--- config.mk ---
export PLATFORM = ihp-sg13g2
export DESIGN_NAME = memory_bank
export DESIGN_NICKNAME = d
export VERILOG_FILES = /design/src/rtl/memory_bank.sv
export SDC_FILE = /design/constraint.sdc
export NUM_CORES = 1
export LEC_CHECK = 0
export BUFFER_PORTS_ARGS = -buffer_cell sg13g2_buf_2
export CAP_MARGIN = 20
export CORE_MARGIN = 17
export CORE_UTILIZATION = 40
export CTS_CLUSTER_SIZE = 7
export DETAILED_ROUTE_END_ITERATION = 16
export PLACE_DENSITY = 0.65
export SLEW_MARGIN = 5
export SYNTH_ARGS = -nofsm -noshare
export SYNTH_HDL_FRONTEND = slang
export SYNTH_SLANG_ARGS = --single-unit
--- constraint.sdc ---
create_clock -name clk -period 2.7 [get_ports clk]
set_input_delay 0.54 -clock clk [delete_from_list [all_inputs] [get_ports clk]]
set_output_delay 0.54 -clock clk [all_outputs]
set_load 0.01 [all_outputs]
--- src/rtl/memory_bank.sv ---
// memory_bank: DEPTH x WIDTH register-file storage with a synchronous write
// port, a registered read port with valid strobe, and a sequenced clear that
// zeroes one word per cycle while busy is high.
module memory_bank #(
  parameter int WIDTH  = 4,
  parameter int DEPTH  = 16,
  parameter int ADDR_W = 4
) (
  input  logic              clk,
  input  logic              rst,
  input  logic              wr_en,
  input  logic [ADDR_W-1:0] wr_addr,
  input  logic [WIDTH-1:0]  wr_data,
  input  logic              rd_en,
  input  logic [ADDR_W-1:0] rd_addr,
  output logic [WIDTH-1:0]  rd_data,
  output logic              rd_valid,
  input  logic              clr_req,
  output logic              busy,
  output logic              clr_done,
  output logic              drop,
  output logic              addr_err
);

  // One extra bit so DEPTH == 2**ADDR_W still compares correctly.
  localparam logic [ADDR_W:0]   DEPTH_X  = (ADDR_W + 1)'(DEPTH);
  localparam logic [ADDR_W-1:0] LAST_PTR = ADDR_W'(DEPTH - 1);

  typedef enum logic {
    IDLE,
    CLEAR
  } state_t;

  state_t            state;
  logic [ADDR_W-1:0] ptr;
  logic [WIDTH-1:0]  mem [DEPTH];

  logic wr_in_range;
  logic rd_in_range;
  logic bypass_hit;

  assign wr_in_range = ({1'b0, wr_addr} < DEPTH_X);
  assign rd_in_range = ({1'b0, rd_addr} < DEPTH_X);
  // A same-cycle write to the read address forwards the new data, unless a
  // clear request in the same cycle discards that write.
  assign bypass_hit  = wr_en && !clr_req && (wr_addr == rd_addr);

  // Storage, clear-sweep FSM and all registered status outputs.
  always_ff @(posedge clk or negedge rst) begin
    if (!rst) begin
      state    <= IDLE;
      ptr      <= '0;
      rd_data  <= '0;
      rd_valid <= 1'b0;
      busy     <= 1'b0;
      clr_done <= 1'b0;
      drop     <= 1'b0;
      addr_err <= 1'b0;
      for (int i = 0; i < DEPTH; i++) begin
        mem[i] <= '0;
      end
    end else begin
      rd_valid <= 1'b0;
      clr_done <= 1'b0;
      drop     <= 1'b0;
      addr_err <= 1'b0;

      case (state)
        IDLE: begin
          // A read is serviced even alongside a clear request, using the
          // contents as they stand before the sweep starts.
          if (rd_en) begin
            rd_valid <= 1'b1;
            if (rd_in_range) begin
              rd_data <= bypass_hit ? wr_data : mem[rd_addr];
            end else begin
              rd_data  <= '0;
              addr_err <= 1'b1;
            end
          end

          if (clr_req) begin
            state <= CLEAR;
            ptr   <= '0;
            busy  <= 1'b1;
            if (wr_en) begin
              drop <= 1'b1;
            end
          end else if (wr_en) begin
            if (wr_in_range) begin
              mem[wr_addr] <= wr_data;
            end else begin
              addr_err <= 1'b1;
            end
          end
        end

        CLEAR: begin
          mem[ptr] <= '0;
          if (wr_en || rd_en) begin
            drop <= 1'b1;
          end
          if (ptr == LAST_PTR) begin
            state    <= IDLE;
            ptr      <= '0;
            busy     <= 1'b0;
            clr_done <= 1'b1;
          end else begin
            ptr <= ptr + ADDR_W'(1);
          end
        end

        default: begin
          state <= IDLE;
          ptr   <= '0;
          busy  <= 1'b0;
        end
      endcase
    end
  end

endmodule

==> flow_metrics.tcl <==
set metrics [dict create \
    status "complete, but fails checks" \
    violations "fanout limit" \
    first_pass_iters 4 \
    clockRootBuffer "buf_8" \
    grt_pass1_wl_um 23600 \
    slew-limit-headroom_pct 82.0 \
    start_kind "input port" \
    num_io_pins 26 \
    crit_arrival_ns 1.62 \
    timing.final.crit_share_pct 53.6 \
    drive_above_1_share_pct 15.2 \
    io_buffers 24 \
    syn2layout_area_growth_pct 10.0 \
    r2r_slack_ns 1.41 \
    drt-initial-drc-count 160 \
    die_width_um 174 \
    cts_inserted_buffers 17 \
    yosys_warnings 1 \
    die_h_um 174 \
    clock-sinks 77 \
    drt-total-wl_um 15100 \
    rows 36 \
    period_needed_ns 1.45 \
    cts-hold-fix-buffers 0 \
    hold_viol 0 \
    cts_buffer_depth 2 \
    h-tree-depth 4 \
    clk_latency_ns 0.30 \
    drt-vias-per-instance 6.75 \
    pwr-share-seq_pct 51.1 \
    cts_tree "built" \
    path_clk_slew_ns 0.03 \
    post-cts-setup-buffers 0 \
    wl_per_cell_um 32.8 \
    fin_worst_skew_ns 0.00905 \
    ir_worst_vdd_uv 6900 \
    synth_top_area_cell "dfrbpq_1" \
    fill_cells 1092 \
    clkPwrFrac_pct 31.6 \
    p_int_uw 3110 \
    tap-cell-count 0 \
    drv_fanout 1 \
    grtUsageTotal_pct 7.01 \
    n_antenna_cell 0 \
    p_leak_uw 0.704 \
    finalNetCount 476 \
    ys_seq_area_share_pct 48.0 \
    drc 0 \
    yosysTopAreaCellShare_pct 48.0 \
    worstPathMaxFanout 8 \
    dieArea_mm2 0.0303 \
    overflow 0 \
    worstMarginPinSlew_ns 0.452 \
    syn_inst 415 \
    fin_area_mm2 0.00864 \
    place_area_mm2 0.00787 \
    maxSlewViolCount 0 \
    combPwrFrac_pct 17.3 \
    dr_total_vias 3103 \
    p_per_area_mw_per_mm2 463 \
    synth_area_mm2 0.00785 \
    end_kind "flip-flop" \
    hold_class "flip-flop to flip-flop" \
    power_switching_uw 885 \
    dp_hpwl_um 11800 \
    fin_setup_tns_ns 0 \
    synth_nets 432 \
    finalSetupViolations 0 \
    rsz0062_at_grt "no" \
    max_freq_mhz 691 \
    core_area_mm2 0.0190 \
    fin_util_pct 45.4 \
    syn_area_per_cell_um2 18.9 \
    finalPower_uw 4000 \
    required_ns 2.87 \
    synth-seq-cells 77 \
    drv_cap 0 \
    antenna_found_initial 0 \
    ant_nets 0 \
    grt_pass1_vias 3298 \
    yosys-top-cells-area "dfrbpq_1 (48%), mux4_1 (7.8%), a21o_1 (5.8%)" \
    grt_max_degree 17 \
    start_util_pct 41.3 \
    crit_type "input port to flip-flop" \
    gp_congestion 0.464 \
    p_sw_share_pct 22.1 \
    cts_resized 0 \
    ys_types 37 \
]
[critical path: stages]
cell and delay (ns):
buf_2 0.14, buf_1 0.31, mux4_1 0.31, a22oi_1 0.10, a221oi_1 0.11, nand3b_1 0.11
[registers in the layout (all words and copies together), names as in the netlist]
| name | cells |
|---|---|
| mem | 64 |
| rd_valid | 1 |
| busy | 1 |
| clr_done | 1 |
| ptr | 4 |
| drop | 1 |
| state | 1 |
| rd_data | 4 |
[power by group through the flow]
stage / combinational [uW] / clock (uW) / sequential [uW]
after detailed placement: 688 / 0 / 2060
after global placement: 674 / 0 / 2050
after global routing: 771 / 1330 / 2070
after floorplan: 536 / 0 / 2000
final: 693 / 1260 / 2040
after CTS: 692 / 1280 / 2050
[cell usage after synthesis (all sizes together)]
cell and instances:
and2 18, nor2b 10, xnor2 1, nand2 40
nor3 6, nor4 5, nor2 32, xor2 5
a22oi 10, dfrbpq 77, a221oi 4, o21ai 27
mux2 21, nand4 4, nand3b 6, a21oi 8
or2 1, nand3 3, buf 27, and3 9
mux4 16, or3 7, tielo 1, inv 35
a21o 39, nand2b 3
[layout by cell type (no fill, tap or decap), drive strengths merged]
| cell type | netlist | final |
|---|---|---|
| dfrbpq | 77 | 77 |
| buf | 27 | 69 |
| nand2 | 40 | 40 |
| a21o | 39 | 39 |
| inv | 35 | 38 |
| nor2 | 32 | 32 |
| o21ai | 27 | 27 |
| mux2 | 21 | 21 |
| and2 | 18 | 18 |
| mux4 | 16 | 16 |
| nor2b | 10 | 10 |
| a22oi | 10 | 10 |
| and3 | 9 | 9 |
| a21oi | 8 | 8 |
| or3 | 7 | 7 |
| nand3b | 6 | 6 |
| nor3 | 6 | 6 |
| nor4 | 5 | 5 |
| xor2 | 5 | 5 |
| a221oi | 4 | 4 |
| nand4 | 4 | 4 |
| nand3 | 3 | 3 |
| nand2b | 3 | 3 |
| or2 | 1 | 1 |
| xnor2 | 1 | 1 |
| tielo | 1 | 1 |
[stage by stage]
stage	hold WS (ns)	setup slack, ns	instances
6_report	0.299	1.25	460
4_1_cts	0.299	1.27	460
2_1_floorplan	0.272	1.35	415
5_1_grt	0.316	1.20	460
3_3_place_gp	0.283	0.984	440
3_5_place_dp	0.291	0.971	440
[routing by layer]
| metal | vias to the layer above | GRT usage, % | wire (um) |
|---|---|---|---|
| Metal3 | 51 | 11.8 | 7260 |
| Metal2 | 1456 | 16.8 | 7630 |
| Metal4 | 0 | 0 | 175 |
| Metal1 | 1596 | - | - |
| Metal5 | - | 0 | 0 |
[final cells by class]
| type | count | area (um^2) | area share [%] |
|---|---|---|---|
| sequential | 77 | 3770 | 43.7 |
| multi-input combinational | 275 | 3480 | 40.3 |
| clock buffer | 17 | 749 | 8.67 |
| timing repair buffer | 52 | 423 | 4.89 |
| inverter | 35 | 192 | 2.23 |
| clock inverter | 3 | 16.3 | 0.189 |
| tie | 1 | 7.26 | 0.0840 |
[logic make-up (layout without fill, tap and decap cells)]
| family | count (synthesis) | after routing | share of synthesized area, % |
|---|---|---|---|
| buf+inv | 62 | 107 | 7.58 |
| xor+xnor | 6 | 6 | 1.11 |
| mux | 37 | 37 | 12.7 |
| other cells | 1 | 1 | 0.0924 |
| flops | 77 | 77 | 48.0 |
| compound gates | 88 | 88 | 12.8 |
| simple gates | 144 | 144 | 17.6 |
[final timing paths]
kind	depth (start not counted)	start	to
hold reg to reg	2	mem[50]	mem[50]
setup / recovery	6	rd_addr[2]	rd_data[3]
max in group asynchronous	4	rst	mem[46]
min in group asynchronous	1	rst	busy
setup reg to reg	5	state	mem[25]
hold / removal	2	mem[50]	mem[50]
(Power assumes the default switching activity.)
